--- src/rtl/shift_seq_ctrl.sv ---
// shift_seq_ctrl: multi-cycle 8-bit shift sequencer.
// A request (operand, op, amount) is taken over a valid/ready handshake. The
// sequencer then walks an internal step shifter that moves at most 3 positions
// per cycle until the full distance has been covered. The result is returned
// over a second valid/ready handshake. Every output is driven from a flop.
module shift_seq_ctrl #(
  parameter int AMT_W = 4
) (
  input  logic             clk,
  input  logic             reset,
  input  logic             in_valid,
  output logic             in_ready,
  input  logic [7:0]       d_in,
  input  logic [1:0]       op,
  input  logic [AMT_W-1:0] amount,
  output logic             out_valid,
  input  logic             out_ready,
  output logic [7:0]       d_out,
  output logic             busy,
  output logic [1:0]       step_shamt
);

  // Shift operation encodings as they arrive on the op port.
  localparam logic [1:0] OP_LSR = 2'b00;
  localparam logic [1:0] OP_LSL = 2'b01;
  localparam logic [1:0] OP_ASR = 2'b10;
  localparam logic [1:0] OP_ROR = 2'b11;

  typedef enum logic [1:0] {
    S_IDLE = 2'b00,
    S_BUSY = 2'b01,
    S_DONE = 2'b10
  } state_t;

  state_t           state;
  logic [7:0]       data_r;
  logic [1:0]       op_r;
  logic [AMT_W-1:0] rem_r;

  // Next-step values computed from the working registers.
  logic [1:0]       step;
  logic [AMT_W-1:0] rem_next;
  logic [7:0]       data_next;

  // Largest step the shifter can take toward the remaining distance.
  function automatic logic [1:0] min3(input logic [AMT_W-1:0] rem);
    if (rem >= AMT_W'(3)) return 2'd3;
    return rem[1:0];
  endfunction

  // One pass through the 0..3 position step shifter.
  function automatic logic [7:0] step_shift(input logic [7:0] d,
                                            input logic [1:0] o,
                                            input logic [1:0] sh);
    logic [15:0] dbl;
    logic [7:0]  res;
    // Rotating a doubled copy right leaves the rotated byte in the low half.
    dbl = {d, d} >> sh;
    case (o)
      OP_LSR:  res = d >> sh;
      OP_LSL:  res = d << sh;
      OP_ASR:  res = $unsigned($signed(d) >>> sh);
      OP_ROR:  res = dbl[7:0];
      default: res = d;
    endcase
    return res;
  endfunction

  // Step size, remaining distance and shifted data for the current BUSY cycle.
  // NOTE: every always_comb output gets a value on every path (here a plain
  // straight-line assignment) so no latch can be inferred.
  always_comb begin
    step      = min3(rem_r);
    rem_next  = rem_r - AMT_W'(step);
    data_next = step_shift(data_r, op_r, step);
  end

  // Sequencer FSM with registered handshake, status and result outputs.
  // NOTE: state and outputs use non-blocking assignments so every flop samples
  // the values from before this edge, independent of statement order.
  always_ff @(posedge clk) begin
    if (reset) begin
      state      <= S_IDLE;
      in_ready   <= 1'b1;
      out_valid  <= 1'b0;
      busy       <= 1'b0;
      d_out      <= 8'h00;
      step_shamt <= 2'd0;
      data_r     <= 8'h00;
      op_r       <= OP_LSR;
      rem_r      <= '0;
    end else begin
      case (state)
        S_IDLE: begin
          if (in_valid) begin
            data_r   <= d_in;
            op_r     <= op;
            rem_r    <= amount;
            in_ready <= 1'b0;
            busy     <= 1'b1;
            if (amount == '0) begin
              // Zero-distance request: the operand is already the result.
              state      <= S_DONE;
              out_valid  <= 1'b1;
              d_out      <= d_in;
              step_shamt <= 2'd0;
            end else begin
              state      <= S_BUSY;
              step_shamt <= min3(amount);
            end
          end
        end

        S_BUSY: begin
          data_r <= data_next;
          rem_r  <= rem_next;
          if (rem_next == '0) begin
            state      <= S_DONE;
            out_valid  <= 1'b1;
            d_out      <= data_next;
            step_shamt <= 2'd0;
          end else begin
            // Announce the step the shifter will take in the next BUSY cycle.
            step_shamt <= min3(rem_next);
          end
        end

        S_DONE: begin
          // Result is held until taken; no new request in the handoff cycle.
          if (out_ready) begin
            state     <= S_IDLE;
            out_valid <= 1'b0;
            busy      <= 1'b0;
            in_ready  <= 1'b1;
          end
        end

        default: begin
          state      <= S_IDLE;
          in_ready   <= 1'b1;
          out_valid  <= 1'b0;
          busy       <= 1'b0;
          step_shamt <= 2'd0;
        end
      endcase
    end
  end

endmodule

--- config.mk ---
export PLATFORM = ihp-sg13g2
export DESIGN_NAME = shift_seq_ctrl
export DESIGN_NICKNAME = d
export VERILOG_FILES = /design/src/rtl/shift_seq_ctrl.sv
export SDC_FILE = /design/constraint.sdc
export NUM_CORES = 1
export LEC_CHECK = 0
export ABC_CLOCK_PERIOD_IN_PS = 1550
export BUFFER_PORTS_ARGS = -buffer_cell sg13g2_buf_4
export CAP_MARGIN = 20
export CORE_UTILIZATION = 40
export DETAILED_ROUTE_END_ITERATION = 6
export GPL_ROUTABILITY_DRIVEN = 0
export PLACE_DENSITY = 0.64
export SLEW_MARGIN = 25
export SYNTH_ARGS = -nofsm -noshare
export SYNTH_HDL_FRONTEND = slang
export SYNTH_SLANG_ARGS = --single-unit
--- constraint.sdc ---
create_clock -name clk -period 1.55 [get_ports clk]
set_input_delay 0.2325 -clock clk [delete_from_list [all_inputs] [get_ports clk]]
set_output_delay 0.2325 -clock clk [all_outputs]
set_load 0.05 [all_outputs]
--- ihp-sg13g2_excerpts/config.mk ---
# Excerpt of ihp-sg13g2/config.mk
# The design's config.mk overrides what is set with ?=.
export DONT_USE_CELLS += \
sg13g2_lgcp_1 \
sg13g2_sighold \
sg13g2_slgcp_1 \
sg13g2_dfrbp_2
export MIN_ROUTING_LAYER    ?= Metal2
export MAX_ROUTING_LAYER    ?= Metal5
--- ihp-sg13g2_excerpts/tech.lef ---
# Excerpt of ihp-sg13g2/lef/sg13g2_tech.lef
LAYER Metal1
  TYPE ROUTING ;
  DIRECTION HORIZONTAL ;
  PITCH 0.42 ;
  WIDTH 0.16 ;
END Metal1
LAYER Metal2
  TYPE ROUTING ;
  DIRECTION VERTICAL ;
  PITCH 0.48 ;
  WIDTH 0.20 ;
END Metal2
LAYER Metal3
  TYPE ROUTING ;
  DIRECTION HORIZONTAL ;
  PITCH 0.42 ;
  WIDTH 0.20 ;
END Metal3
LAYER Metal4
  TYPE ROUTING ;
  DIRECTION VERTICAL ;
  PITCH 0.48 ;
  WIDTH 0.20 ;
END Metal4
LAYER Metal5
  TYPE ROUTING ;
  DIRECTION HORIZONTAL ;
  PITCH 0.42 ;
  WIDTH 0.20 ;
END Metal5
# Excerpt of ihp-sg13g2/lef/sg13g2_stdcell.lef
SITE CoreSite
  CLASS CORE ;
  SIZE 0.48 BY 3.78 ;
END CoreSite
--- ihp-sg13g2_excerpts/setRC.tcl ---
# Excerpt of ihp-sg13g2/setRC.tcl
# Resistance in kohm and capacitance in pF, per um of wire. Final timing uses extracted values instead.
set_layer_rc -layer Metal2 -resistance 2.53519E-03 -capacitance 1.69121E-04
set_layer_rc -layer Metal3 -resistance 1.54329E-03 -capacitance 1.82832E-04
set_layer_rc -layer Metal4 -resistance 6.31424E-04 -capacitance 1.66454E-04
set_layer_rc -layer Metal5 -resistance 6.84051E-04 -capacitance 8.57431E-05
set_wire_rc -signal -resistance 2.07259E-03 -capacitance 1.73072E-04
set_wire_rc -clock -resistance 2.48603E-03 -capacitance 1.44812E-04
--- ihp-sg13g2_excerpts/cells.lib ---
/* An excerpt, not the whole library; the values are those that the flow read. It holds, for a
   selection of cell families, the type with the most total area after synthesis of run 1. Some
   cells of the worst setup path after synthesis of run 1 are included. Some of that path's arcs
   have their delay table, in full. Other cells, attributes and tables are omitted. */
/* ihp-sg13g2/lib/sg13g2_stdcell_typ_1p20V_25C.lib */
library (sg13g2_stdcell_typ_1p20V_25C) {
  delay_model : table_lookup;
  capacitive_load_unit (1,pf);
  leakage_power_unit : "1pW";
  time_unit : "1ns";
  voltage_unit : "1V";
  nom_temperature : 25;
  nom_voltage : 1.2;
  operating_conditions (sg13g2_stdcell_typ_1p20V_25C) {
    process : 1;
    temperature : 25;
    voltage : 1.2;
  }
  lu_table_template (TIMING_DELAY_7x7ds1) {
    variable_1 : input_net_transition;
    variable_2 : total_output_net_capacitance;
  }
  cell (sg13g2_a221oi_1) {
    area : 14.5152;
    cell_leakage_power : 157.856;
    pin (Y) {
      direction : "output";
      function : "!((A1*A2)+(B1*B2)+C1)";
    }
    pin (A1) {
      direction : "input";
      capacitance : 0.00296655;
      rise_capacitance : 0.00294125;
      fall_capacitance : 0.00299185;
    }
    pin (A2) {
      direction : "input";
      capacitance : 0.00300247;
      rise_capacitance : 0.00305076;
      fall_capacitance : 0.00295419;
    }
    pin (B1) {
      direction : "input";
      capacitance : 0.00292453;
      rise_capacitance : 0.00291621;
      fall_capacitance : 0.00293285;
    }
    pin (B2) {
      direction : "input";
      capacitance : 0.00302059;
      rise_capacitance : 0.00308525;
      fall_capacitance : 0.00295594;
    }
    pin (C1) {
      direction : "input";
      capacitance : 0.0028559;
      rise_capacitance : 0.00293337;
      fall_capacitance : 0.00277843;
    }
  }
  cell (sg13g2_and2_2) {
    area : 10.8864;
    pin (X) {
      direction : "output";
      function : "(A*B)";
      timing () {
        related_pin : "B";
        timing_sense : positive_unate;
        timing_type : combinational;
        cell_fall (TIMING_DELAY_7x7ds1) {
          index_1 ("0.0186, 0.0966, 0.174, 0.3294, 0.6408, 1.263, 2.5074");
          index_2 ("0.001, 0.0468, 0.078, 0.1296, 0.216, 0.36, 0.6");
          values ( \
            "0.074497, 0.139171, 0.174708, 0.232381, 0.328443, 0.488032, 0.753832", \
            "0.114146, 0.179688, 0.215261, 0.273043, 0.369015, 0.528655, 0.794549", \
            "0.142229, 0.209803, 0.245501, 0.303353, 0.399345, 0.559058, 0.824932", \
            "0.18397, 0.255724, 0.29167, 0.349391, 0.445371, 0.605014, 0.870596", \
            "0.242549, 0.323511, 0.359714, 0.41697, 0.512888, 0.672195, 0.937362", \
            "0.315957, 0.410957, 0.44954, 0.508176, 0.602222, 0.761617, 1.02617", \
            "0.411332, 0.526276, 0.568827, 0.629233, 0.725502, 0.883789, 1.14748" \
          );
        }
      }
    }
    pin (A) {
      direction : "input";
      capacitance : 0.00253864;
      rise_capacitance : 0.00254264;
      fall_capacitance : 0.00253463;
    }
    pin (B) {
      direction : "input";
      capacitance : 0.00255322;
      rise_capacitance : 0.00261141;
      fall_capacitance : 0.00249503;
    }
  }
  cell (sg13g2_buf_8) {
    area : 23.5872;
    cell_leakage_power : 692.69;
    pin (X) {
      direction : "output";
      function : "A";
    }
    pin (A) {
      direction : "input";
      capacitance : 0.00856578;
      rise_capacitance : 0.00870885;
      fall_capacitance : 0.00842272;
    }
  }
  cell (sg13g2_dfrbpq_1) {
    area : 48.9888;
    cell_leakage_power : 510.516;
    pin (Q) {
      direction : "output";
      function : "IQ";
    }
    pin (CLK) {
      direction : "input";
      capacitance : 0.00276968;
      rise_capacitance : 0.00296935;
      fall_capacitance : 0.00253673;
    }
    pin (D) {
      direction : "input";
      capacitance : 0.00141962;
      rise_capacitance : 0.00140953;
      fall_capacitance : 0.00142972;
    }
    pin (RESET_B) {
      direction : "input";
      capacitance : 0.00508666;
      rise_capacitance : 0.00509659;
      fall_capacitance : 0.00507838;
    }
    ff (IQ,IQN) {
      clear : "RESET_B'";
      clocked_on : "CLK";
      next_state : "D";
    }
  }
  cell (sg13g2_nor3_1) {
    area : 9.072;
    cell_leakage_power : 95.0841;
    pin (Y) {
      direction : "output";
      function : "!(A+B+C)";
    }
    pin (A) {
      direction : "input";
      capacitance : 0.00301098;
      rise_capacitance : 0.00297013;
      fall_capacitance : 0.00305182;
    }
    pin (B) {
      direction : "input";
      capacitance : 0.00302226;
      rise_capacitance : 0.00301265;
      fall_capacitance : 0.00303188;
    }
    pin (C) {
      direction : "input";
      capacitance : 0.00289876;
      rise_capacitance : 0.00297618;
      fall_capacitance : 0.00282134;
    }
  }
  cell (sg13g2_o21ai_1) {
    area : 9.072;
    cell_leakage_power : 126.64;
    pin (Y) {
      direction : "output";
      function : "!((A1+A2)*B1)";
    }
    pin (A1) {
      direction : "input";
      capacitance : 0.00337155;
      rise_capacitance : 0.00346418;
      fall_capacitance : 0.00327892;
    }
    pin (A2) {
      direction : "input";
      capacitance : 0.0033406;
      rise_capacitance : 0.00352754;
      fall_capacitance : 0.00315366;
    }
    pin (B1) {
      direction : "input";
      capacitance : 0.00320963;
      rise_capacitance : 0.00329962;
      fall_capacitance : 0.00311964;
    }
  }
  cell (sg13g2_or3_1) {
    area : 12.7008;
    pin (X) {
      direction : "output";
      function : "(A+B+C)";
      timing () {
        related_pin : "C";
        timing_sense : positive_unate;
        timing_type : combinational;
        cell_fall (TIMING_DELAY_7x7ds1) {
          index_1 ("0.0186, 0.0966, 0.174, 0.3294, 0.6408, 1.263, 2.5074");
          index_2 ("0.001, 0.0234, 0.039, 0.0648, 0.108, 0.18, 0.3");
          values ( \
            "0.11264, 0.18736, 0.225768, 0.284654, 0.381402, 0.541525, 0.807811", \
            "0.141305, 0.216676, 0.254781, 0.314059, 0.410709, 0.570823, 0.837259", \
            "0.164365, 0.241043, 0.27962, 0.339115, 0.436031, 0.596188, 0.862563", \
            "0.199386, 0.278259, 0.316905, 0.37684, 0.474305, 0.634851, 0.901166", \
            "0.247848, 0.333104, 0.372336, 0.432446, 0.529649, 0.690653, 0.957826", \
            "0.310212, 0.407046, 0.448191, 0.509213, 0.606431, 0.766258, 1.0334", \
            "0.393843, 0.510343, 0.555991, 0.619816, 0.718433, 0.879112, 1.14576" \
          );
        }
      }
    }
    pin (A) {
      direction : "input";
      capacitance : 0.00259423;
      rise_capacitance : 0.00260481;
      fall_capacitance : 0.00258366;
    }
    pin (B) {
      direction : "input";
      capacitance : 0.00252763;
      rise_capacitance : 0.00256438;
      fall_capacitance : 0.00249088;
    }
    pin (C) {
      direction : "input";
      capacitance : 0.00240308;
      rise_capacitance : 0.00249939;
      fall_capacitance : 0.00230678;
    }
  }
}
== The excerpt's cells in the synthesized netlist of run 1 ==
{| class="wikitable"
|+ Cells by type
! library cell !! count !! area of all instances (sq um)
|-
| dfrbpq_1 || 29 || 1420.7
|-
| o21ai_1 || 30 || 272.2
|-
| a221oi_1 || 16 || 232.2
|-
| nor3_1 || 23 || 208.7
|-
| buf_8 || 6 || 141.5
|-
| or3_1 || 5 || 63.5
|-
| and2_2 || 1 || 10.9
|-
| types not in the excerpt (29) || 188 || 1815.9
|-
| all cells || 298 || 4165.6
|}

== Slew, load and delay along the worst setup path after synthesis of run 1 ==
No wires, ideal clock.

* Path kind: input port to flip-flop
* Arrival at the input port: 0.2325 ns

{| class="wikitable"
|+ Arc by arc
! library cell !! arc !! edges !! input transition (ns) !! load (pF) !! arc delay (ns) !! output arrival (ns)
|-
| or4_1 || A->X || fall->fall || 0.0000 || 0.0082 || 0.2080 || 0.4405
|-
| or3_1 || C->X || fall->fall || 0.0586 || 0.0036 || 0.1359 || 0.5764
|-
| buf_4 || A->X || fall->fall || 0.0362 || 0.0172 || 0.0821 || 0.6585
|-
| and2_2 || B->X || fall->fall || 0.0287 || 0.0132 || 0.0968 || 0.7554
|-
| buf_8 || A->X || fall->fall || 0.0368 || 0.0329 || 0.0830 || 0.8384
|-
| a221oi_1 || A2->Y || fall->rise || 0.0284 || 0.0014 || 0.1261 || 0.9644
|}

* Arrival time: 0.9644 ns
* Required time: 1.4122 ns
* Setup slack: 0.4477 ns

==> impl_metrics.csv, run 1 <==
group,metric,value,unit
routing,first_iter_violations,107,
synthesis,synth.top_cell.area_share,0.341,
worst_setup_path,worst-setup-path-type,"flip-flop to flip-flop",
global_routing,first_global_vias,2389,
job,maxCapViolCount,0,
timing,unrepaired_setup_endpoints_after_global_routing,"no",
status,run_status,"finished clean",
place,post-place-cells,366,
layout,drive_gt1_frac,0.140,
timing,timing.slew.headroom,0.876,
timing,report.final.slew_viol_count,0,
floorplanning,io-pin-count,31,
worst_setup_path,reg2reg_from,"rem_r[3]",
timing,fin_crit,1.36,ns
synthesis,synthesis.area,4170,um^2
clock_network,cts_resized,0,
global_routing,top_usage_layer,"Metal2",
global_routing,track_usage,0.0671,
timing,period_share,0.880,
routing,routed_wire_per_std_cell,23.8,um
global_routing,global_route.usage.metal4,0.00343,
place,dp_hpwl,7.23,mm
routing,remaining_drc_errors,0,
clock_network,clock_tree_from_tritoncts,"built",
power_and_ir_drop,report.power.total,2.25,mW
global_routing,groute.layer.metal3.usage,0.105,
clock_network,cts_post_setup_buffers_inserted,0,
synthesis,ys_ff_latch,29,
synthesis,syn_inst,298,
routing,drt-total-wl,9.01,mm
synthesis,yosys_warnings,1,
floorplanning,dieHeight,137,um
layout,layout-area-overhead-vs-synth,16.8,%
clock_network,cts-buffers-inserted,9,
power_and_ir_drop,power-per-cell-area,463,nW/um^2
routing,routed-via-count,2329,
worst_setup_path,worst_setup_path_end_kind,"flip-flop",
worst_hold_path,hold_path_startpoint,"op[1]",
timing,fin_worst_hold_slack,0.183,ns
clock_network,htreeDepth,3,
clock_network,tritoncts_num_sinks,29,
timing,final.setup.tns,0,ns
global_routing,globalRouteOverflowTotal,0,
routing,detail-route-antenna-nets,0,
clock_network,clock_latency,0.23,ns
floorplanning,tapcell.inserted,0,
worst_hold_path,hp-class,"input port to flip-flop",
synthesis,syn_avg_cell_area,14.0,um^2
worst_setup_path,worst-r2r-setup-slack,0.19,ns
power_and_ir_drop,irDropWorstVdd,3.73,mV
routing,drtPass1Iterations,4,
global_routing,grtUsagemetal2,0.167,
synthesis,dominantRegCellSynth,"sg13g2_dfrbpq_1",
timing,setup_violations,0,
worst_setup_path,cp-start-kind,"flip-flop",
floorplanning,initial_core_util,0.417,
clock_network,clock_transition_at_path_regs,0.04,ns
timing,max_clock_freq,733,MHz
clock_network,ctsHoldBuffers,0,
synthesis,count_of_unique_library_cells_instantiated_by_yosys,36,
synthesis,yosys-top-cells-area,"sg13g2_dfrbpq_1 34%, sg13g2_o21ai_1 6.5%, sg13g2_a221oi_1 5.6%",
floorplanning,design.core.area,10000,um^2
worst_setup_path,timing.critical_path.fanout_max,8,
worst_setup_path,timing.critical_path.arrival,1.43,ns
clock_network,clk_root_buffer_cell,"sg13g2_buf_4",
layout,layout.cells.non_filler,378,
layout,n_antenna_cell,0,
layout,layout_nets,395,
timing,clock-skew-final,0.00815,ns
timing,worst-slew-pin-transition,0.311,ns
floorplanning,core.rowCount,26,
synthesis,synth_seq_area_share,0.341,
floorplanning,dieArea,18800,um^2
floorplanning,die-width,137,um
worst_setup_path,crit_path_start,"rem_r[3]",
timing,hold_violations,0,
synthesis,synth_area_leader_cell,"sg13g2_dfrbpq_1",
routing,vias_per_cell,6.16,
global_routing,grt_antenna_before_repair,0,
clock_network,max-clock-path-buffers,2,
global_routing,grt_pass1_wl,14.6,mm
worst_setup_path,crit_required,1.62,ns
timing,pins_over_their_fanout_limit,0,
global_routing,grt_max_degree,9,
place,buffer_ports.inserted,30,
power_and_ir_drop,leakagePower,337,nW
layout,final_core_utilization,0.486,
## per-stage QoR
step           setup WS [ns]  area, um^2
3_3_place_gp           0.233        4720
6_report               0.186        4860
5_1_grt               0.0830        4860
3_5_place_dp           0.227        4720
2_1_floorplan          0.448        4370
4_1_cts                0.216        4860
## routing by layer
metal   share of wire  wire (um)
Metal2           0.49       4440
Metal3           0.44       3980
Metal4          0.060        536
Metal5         0.0051         46
## worst paths after layout
path | end | cells past startpoint
setup reg to reg | d_out[6] | 7
hold reg to reg | step_shamt[1] | 2
setup / recovery | d_out[6] | 7
hold / removal | op_r[1] | 3
## critical path, stage by stage (launching register included)
cell,delay [ns]
sg13g2_dfrbpq_1,0.28
sg13g2_buf_1,0.14
sg13g2_or3_1,0.10
sg13g2_buf_1,0.17
sg13g2_nand2_1,0.09
sg13g2_a221oi_1,0.19
sg13g2_nor2_1,0.07
sg13g2_a221oi_1,0.16
## cell type report
class | instances | area, um^2
Fill cell | 634 | 5140
Multi-Input combinational cell | 230 | 2320
Sequential cell | 29 | 1420
Timing Repair Buffer | 66 | 700
Tie cell | 29 | 210
Clock buffer | 9 | 131
Inverter | 12 | 65.3
Clock inverter | 3 | 16.3
## layout by cell type, fill, tap and decap left out, types with 6 or more instances in the layout
cell and instances:
sg13g2_nor2_1 26, sg13g2_tiehi 29, sg13g2_nor3_2 6, sg13g2_nor2b_1 17, sg13g2_nor3_1 23, sg13g2_a221oi_1 16, sg13g2_buf_1 34, sg13g2_dfrbpq_1 29
sg13g2_inv_1 15, sg13g2_a21oi_1 25, sg13g2_buf_4 39, sg13g2_o21ai_1 30, sg13g2_a22oi_1 8, sg13g2_nand2_1 19, sg13g2_mux2_1 6, sg13g2_nand2b_1 11
## report_power, final
| group | internal [mW] | total (mW) | switching, mW |
|---|---|---|---|
| combinational | 0.261 | 0.646 | 0.385 |
| clock | 0.218 | 0.416 | 0.198 |
| sequential | 1.12 | 1.19 | 0.0683 |
## state kept, by name, summed over array words and instances, names as in the netlist
signal / cells
in_ready: 1
state: 2
rem_r: 4
data_r: 8
d_out: 8
op_r: 2
out_valid: 1
step_shamt: 2
busy: 1
## cells by family after synthesis
kind of cell	after synthesis	synth area share
xor+xnor	1	0.00348
flops	29	0.341
buf+inv	38	0.100
compound gates	82	0.206
other cells	1	0.00174
mux	6	0.0261
simple gates	141	0.322
## synth_stat cells, types with 2 or more instances
library cell,number
sg13g2_a21o_1,3
sg13g2_a21oi_1,25
sg13g2_a221oi_1,16
sg13g2_a22oi_1,8
sg13g2_and2_1,4
sg13g2_buf_1,10
sg13g2_buf_2,7
sg13g2_buf_4,2
sg13g2_buf_8,6
sg13g2_dfrbpq_1,29
sg13g2_inv_1,12
sg13g2_mux2_1,6
sg13g2_nand2_1,19
sg13g2_nand2b_1,11
sg13g2_nand3_1,5
sg13g2_nand3b_1,3
sg13g2_nand4_1,3
sg13g2_nor2_1,26
sg13g2_nor2b_1,17
sg13g2_nor3_1,23
sg13g2_nor3_2,6
sg13g2_nor4_1,4
sg13g2_o21ai_1,30
sg13g2_or2_1,3
sg13g2_or3_1,5
sg13g2_or4_1,5
Note: power is estimated with default switching activity, not from simulation.
==> run 2: changes to the inputs <==
--- a/config.mk
+++ b/config.mk
@@ -12,6 +12,7 @@
 export DETAILED_ROUTE_END_ITERATION = 6
 export GPL_ROUTABILITY_DRIVEN = 0
 export PLACE_DENSITY = 0.64
+export REMOVE_ABC_BUFFERS = 1
 export SLEW_MARGIN = 25
 export SYNTH_ARGS = -nofsm -noshare
 export SYNTH_HDL_FRONTEND = slang
==> run 2 against run 1 <==
Critical path depth shrank 1. Via count grew 2.0%. Final area rose by 0.86%. Sequential power hardly changed. First-iteration DRC count rose by 42%. Non-clock buffer count rose by 6. Clock-buffer cell count unchanged. Critical endpoint is now d_out[5]. Largest power group unchanged.
==> impl_metrics.csv, run 2 (synthesis results as in run 1) <==
group,metric,value,unit
clock_network,cts_post_setup_buffers_inserted,0,
clock_network,clk_root_buffer_cell,"sg13g2_buf_4",
timing,fin_crit,1.33,ns
floorplanning,dieArea,18800,um^2
global_routing,first_global_vias,2405,
clock_network,cts_resized,0,
clock_network,cts-buffers-inserted,9,
worst_setup_path,timing.critical_path.arrival,1.42,ns
worst_setup_path,cp-start-kind,"flip-flop",
worst_setup_path,worst_setup_path_end_kind,"flip-flop",
layout,layout-area-overhead-vs-synth,17.8,%
floorplanning,tapcell.inserted,0,
power_and_ir_drop,report.power.total,2.26,mW
layout,layout.cells.non_filler,384,
worst_setup_path,timing.reg2reg.worst_path_depth,6,
routing,remaining_drc_errors,0,
global_routing,grt_pass1_wl,14.7,mm
clock_network,clock_latency,0.22,ns
worst_setup_path,worst-setup-path-type,"flip-flop to flip-flop",
place,post-place-cells,372,
worst_setup_path,reg2reg_from,"rem_r[3]",
power_and_ir_drop,power-per-cell-area,460,nW/um^2
layout,layout_nets,401,
worst_setup_path,crit_path_start,"rem_r[3]",
worst_setup_path,crit_required,1.64,ns
place,dp_hpwl,7.27,mm
floorplanning,dieHeight,137,um
timing,fin_worst_hold_slack,0.178,ns
global_routing,track_usage,0.0678,
timing,clock-skew-final,0.00328,ns
global_routing,grt_max_degree,9,
job,maxCapViolCount,0,
timing,report.final.slew_viol_count,0,
routing,routed_wire_per_std_cell,24.0,um
global_routing,grt_antenna_before_repair,0,
layout,mostFrequentLayoutCells,"41 x sg13g2_buf_1, 39 x sg13g2_buf_4, 30 x sg13g2_o21ai_1, 29 x sg13g2_dfrbpq_1, 29 x sg13g2_tiehi",
layout,n_antenna_cell,0,
clock_network,tritoncts_num_sinks,29,
layout,fin_area,4910,um^2
global_routing,globalRouteOverflowTotal,0,
floorplanning,die-width,137,um
layout,layout.cells.most_common,"sg13g2_buf_1",
power_and_ir_drop,irDropWorstVdd,3.88,mV
worst_setup_path,worst_setup_path_endpoint,"d_out[5]",
place,dpl_cell_area,4760,um^2
worst_setup_path,worst-r2r-setup-slack,0.22,ns
power_and_ir_drop,leakagePower,332,nW
routing,drtPass1Iterations,4,
status,run_status,"finished clean",
timing,setup_violations,0,
clock_network,htreeDepth,3,
timing,max_clock_freq,750,MHz
routing,first_iter_violations,152,
routing,detail-route-antenna-nets,0,
place,buffer_ports.inserted,30,
timing,unrepaired_setup_endpoints_after_global_routing,"no",
timing,hold_violations,0,
worst_setup_path,timing.critical_path.fanout_max,8,
timing,pins_over_their_fanout_limit,0,
floorplanning,initial_core_util,0.417,
routing,drt-total-wl,9.23,mm
clock_network,max-clock-path-buffers,2,
layout,drive_gt1_frac,0.135,
timing,period_share,0.860,
clock_network,ctsHoldBuffers,0,
routing,vias_per_cell,6.18,
floorplanning,core.rowCount,26,
layout,biggest_regs,"d_out: 8 flops, data_r: 8 flops, rem_r: 4 flops",
floorplanning,io-pin-count,31,
timing,worst-slew-pin-transition,0.342,ns
routing,routed-via-count,2375,
clock_network,clock_transition_at_path_regs,0.04,ns
global_routing,groute.layer.metal3.usage,0.113,
global_routing,top_usage_layer,"Metal2",
clock_network,clock_tree_from_tritoncts,"built",
timing,final.setup.tns,0,ns
timing,timing.slew.headroom,0.864,
worst_setup_path,worst_r2r_dst,"d_out[5]",
global_routing,global_route.usage.metal4,0.00220,
worst_hold_path,hp-class,"input port to flip-flop",
global_routing,grtUsagemetal2,0.163,
floorplanning,design.core.area,10000,um^2
## run 2: worst min path at each step
stage | startpoint | to | slack (ns) | depth (start not counted)
6_report | op[0] | op_r[0] | 0.18 | 3
5_1_grt | op[1] | op_r[1] | 0.16 | 3
4_1_cts | op[1] | op_r[1] | 0.17 | 3
3_5_place_dp | d_out[0] | d_out[0] | 0.29 | 2
3_3_place_gp | d_out[0] | d_out[0] | 0.30 | 2
2_1_floorplan | reset | op_r[0] | 0.29 | 1
## run 2: worst max-delay path: stages, from the launching register on
cell and delay (ns):
sg13g2_dfrbpq_1 0.25, sg13g2_buf_1 0.13, sg13g2_nor3_2 0.21, sg13g2_o21ai_1 0.12, sg13g2_a221oi_1 0.23, sg13g2_nor3_1 0.11, sg13g2_nor4_1 0.14
## run 2: area by class of cell
class | count | area, um^2
fillers | 638 | 5090
repair buffers | 72 | 742
inverters | 12 | 65.3
flip-flops and latches | 29 | 1420
clock inverters | 3 | 16.3
multi-input cells | 230 | 2320
clock buffers | 9 | 131
tie cells | 29 | 210
## run 2: metal layers
layer	wire length [um]	vias to the layer above	share of wire
Metal1	-	1228	-
Metal2	4510	1080	0.49
Metal3	4400	67	0.48
Metal4	315	0	0.034
Metal5	0	-	0
## run 2: per-stage QoR
step,setup slack [ns],util
floorplan,0.273,-
global placement,0.258,0.476
detailed placement,0.227,0.476
CTS,0.222,0.491
global route,0.118,0.491
finish,0.216,0.491
## run 2: where the power goes
part | switching, mW | internal, mW
clock network | 0.192 | 0.218
logic | 0.390 | 0.264
registers | 0.0692 | 1.12
total | 0.651 | 1.60
==> run 3: changes to the inputs <==
--- a/config.mk
+++ b/config.mk
@@ -5,7 +5,7 @@
 export SDC_FILE = /design/constraint.sdc
 export NUM_CORES = 1
 export LEC_CHECK = 0
-export ABC_CLOCK_PERIOD_IN_PS = 1550
+export ABC_CLOCK_PERIOD_IN_PS = 1520
 export BUFFER_PORTS_ARGS = -buffer_cell sg13g2_buf_4
 export CAP_MARGIN = 20
 export CORE_UTILIZATION = 40
==> constraint.sdc (replaced) <==
create_clock -name clk -period 1.52 [get_ports clk]
set_input_delay 0.228 -clock clk [delete_from_list [all_inputs] [get_ports clk]]
set_output_delay 0.228 -clock clk [all_outputs]
set_load 0.05 [all_outputs]
==> run 3 against run 2 <==
Die area unchanged. Critical endpoint is now data_r[4]. Global-route usage about the same. Hold slack about the same. Final cell count decreased by 1.0%. Clock skew increased by 0.0074 ns. Via count increased by 1.2%. Sequential share of layout area increased by 0.13 points.
==> impl_metrics.csv, run 3 (synthesis results as in run 1) <==
group,metric,value,unit
power_and_ir_drop,power-per-cell-area,469,nW/um^2
global_routing,globalRouteOverflowTotal,0,
clock_network,cts_resized,0,
layout,biggest_regs,"d_out: 8 flops, data_r: 8 flops, rem_r: 4 flops",
status,run_status,"finished clean",
routing,drt-total-wl,9.15,mm
clock_network,clock_tree_from_tritoncts,"built",
clock_network,ctsHoldBuffers,0,
floorplanning,core.rowCount,26,
clock_network,htreeDepth,3,
timing,pins_over_their_fanout_limit,0,
worst_setup_path,cpMaxStageDelayCell,"sg13g2_dfrbpq_1",
timing,timing.final.ws_setup,0.209,ns
layout,layout.cells.most_common,"sg13g2_buf_4",
routing,vias_per_cell,6.33,
timing,unrepaired_setup_endpoints_after_global_routing,"no",
worst_hold_path,number_of_cells_traversed_by_the_worst_hold_path,3,
worst_setup_path,worst_setup_path_endpoint,"data_r[4]",
worst_setup_path,reg2reg_from,"rem_r[2]",
timing,period_share,0.863,
timing,max_clock_freq,763,MHz
worst_setup_path,timing.critical_path.fanout_max,7,
power_and_ir_drop,leakagePower,337,nW
layout,layout_nets,397,
clock_network,cts-buffers-inserted,9,
clock_network,tritoncts_num_sinks,29,
layout,mostFrequentLayoutCells,"39 x sg13g2_buf_4, 33 x sg13g2_buf_1, 30 x sg13g2_o21ai_1, 29 x sg13g2_dfrbpq_1, 29 x sg13g2_tiehi",
place,post-place-cells,368,
place,dp_hpwl,7.22,mm
clock_network,clock_latency,0.23,ns
floorplanning,io-pin-count,31,
worst_setup_path,crit_path_start,"rem_r[2]",
place,dpl_cell_area,4740,um^2
timing,timing.slew.headroom,0.864,
worst_setup_path,worst_path_most_repeated_cell,"sg13g2_o21ai_1",
place,buffer_ports.inserted,30,
timing,clock-skew-final,0.0107,ns
worst_hold_path,hp-class,"input port to flip-flop",
floorplanning,tapcell.inserted,0,
worst_setup_path,worst-setup-path-type,"flip-flop to flip-flop",
worst_setup_path,timing.critical_path.slowest_cell_delay,0.25,ns
routing,first_iter_violations,219,
place,post-place-ws,0.177,ns
layout,fill_cells,626,
timing,setup_violations,0,
global_routing,grt_antenna_before_repair,0,
global_routing,first_global_vias,2417,
worst_setup_path,cp-start-kind,"flip-flop",
power_and_ir_drop,irDropWorstVdd,8.38,mV
floorplanning,initial_core_util,0.417,
worst_setup_path,critical_path.cell_chain,"buf_2 > or3_1 > buf_1 > o21ai_1 > a221oi_1 > o21ai_1 > nand2_1",
floorplanning,dieHeight,137,um
routing,routed_wire_per_std_cell,24.1,um
layout,layout.cells.non_filler,380,
timing,hold_violations,0,
timing,worst-slew-pin-transition,0.341,ns
floorplanning,dieArea,18800,um^2
layout,drive_gt1_frac,0.147,
clock_network,clk_root_buffer_cell,"sg13g2_buf_4",
worst_setup_path,crit_required,1.62,ns
timing,report.final.slew_viol_count,0,
job,maxCapViolCount,0,
timing,fin_crit,1.31,ns
worst_setup_path,timing.critical_path.arrival,1.42,ns
global_routing,grt_pass1_wl,14.6,mm
power_and_ir_drop,report.power.total,2.29,mW
worst_setup_path,worst-r2r-setup-slack,0.21,ns
routing,routed-via-count,2404,
clock_network,max-clock-path-buffers,2,
layout,fin_area,4880,um^2
worst_setup_path,timing.reg2reg.worst_path_depth,7,
global_routing,grt_max_degree,9,
timing,final.setup.tns,0,ns
worst_setup_path,worst_setup_path_end_kind,"flip-flop",
clock_network,cts_post_setup_buffers_inserted,0,
layout,layout-area-overhead-vs-synth,17.2,%
clock_network,clock_transition_at_path_regs,0.04,ns
worst_setup_path,worst_r2r_dst,"data_r[4]",
routing,detail-route-antenna-nets,0,
global_routing,track_usage,0.0679,
floorplanning,design.core.area,10000,um^2
routing,remaining_drc_errors,0,
floorplanning,die-width,137,um
layout,n_antenna_cell,0,
routing,drtPass1Iterations,4,
-- run 3: changes by cell type in the layout (fill, tap and decap cells not counted), sizes merged --
cell	change
buf	-4
-- run 3: per-layer routing --
metal | global-route usage | wire (um) | vias up
Metal2 | 0.159 | 4230 | 1078
Metal5 | 0 | 0 | -
Metal4 | 0.00416 | 665 | 0
Metal3 | 0.114 | 4260 | 105
Metal1 | - | - | 1221
-- run 3: how the worst min path moves through the flow --
| stage | startpoint | slack, ns | end |
|---|---|---|---|
| detailed placement | d_out[0] | 0.29 | d_out[0] |
| CTS | op[1] | 0.17 | op_r[1] |
| global placement | d_out[0] | 0.29 | d_out[0] |
| floorplan | reset | 0.28 | op_r[0] |
| finish | op[1] | 0.18 | op_r[1] |
| global route | op[1] | 0.15 | op_r[1] |
-- run 3: layout make-up --
class | count | area (um^2) | share of cell area
Clock buffer | 9 | 131 | 0.0267
Clock inverter | 3 | 16.3 | 0.00334
Inverter | 12 | 65.3 | 0.0134
Multi-Input combinational cell | 230 | 2320 | 0.475
Sequential cell | 29 | 1420 | 0.291
Tie cell | 29 | 210 | 0.0431
Timing Repair Buffer | 68 | 720 | 0.147
-- run 3: per-stage QoR --
stage / hold WS, ns / util
CTS: 0.171 / 0.488
finish: 0.178 / 0.488
global route: 0.154 / 0.488
floorplan: 0.281 / -
detailed placement: 0.295 / 0.474
global placement: 0.291 / 0.474
-- run 3: critical path, delay by kind of cell, from the launching register on --
| family | cells | cell delay, ns |
|---|---|---|
| simple gates | 2 | 0.17 |
| compound gates | 3 | 0.47 |
| flops | 1 | 0.25 |
| buf+inv | 2 | 0.30 |
-- run 3: report_power, final --
| part | internal, mW | switching, mW |
|---|---|---|
| clock | 0.222 | 0.193 |
| combinational | 0.269 | 0.390 |
| sequential | 1.15 | 0.0721 |
| total | 1.64 | 0.656 |
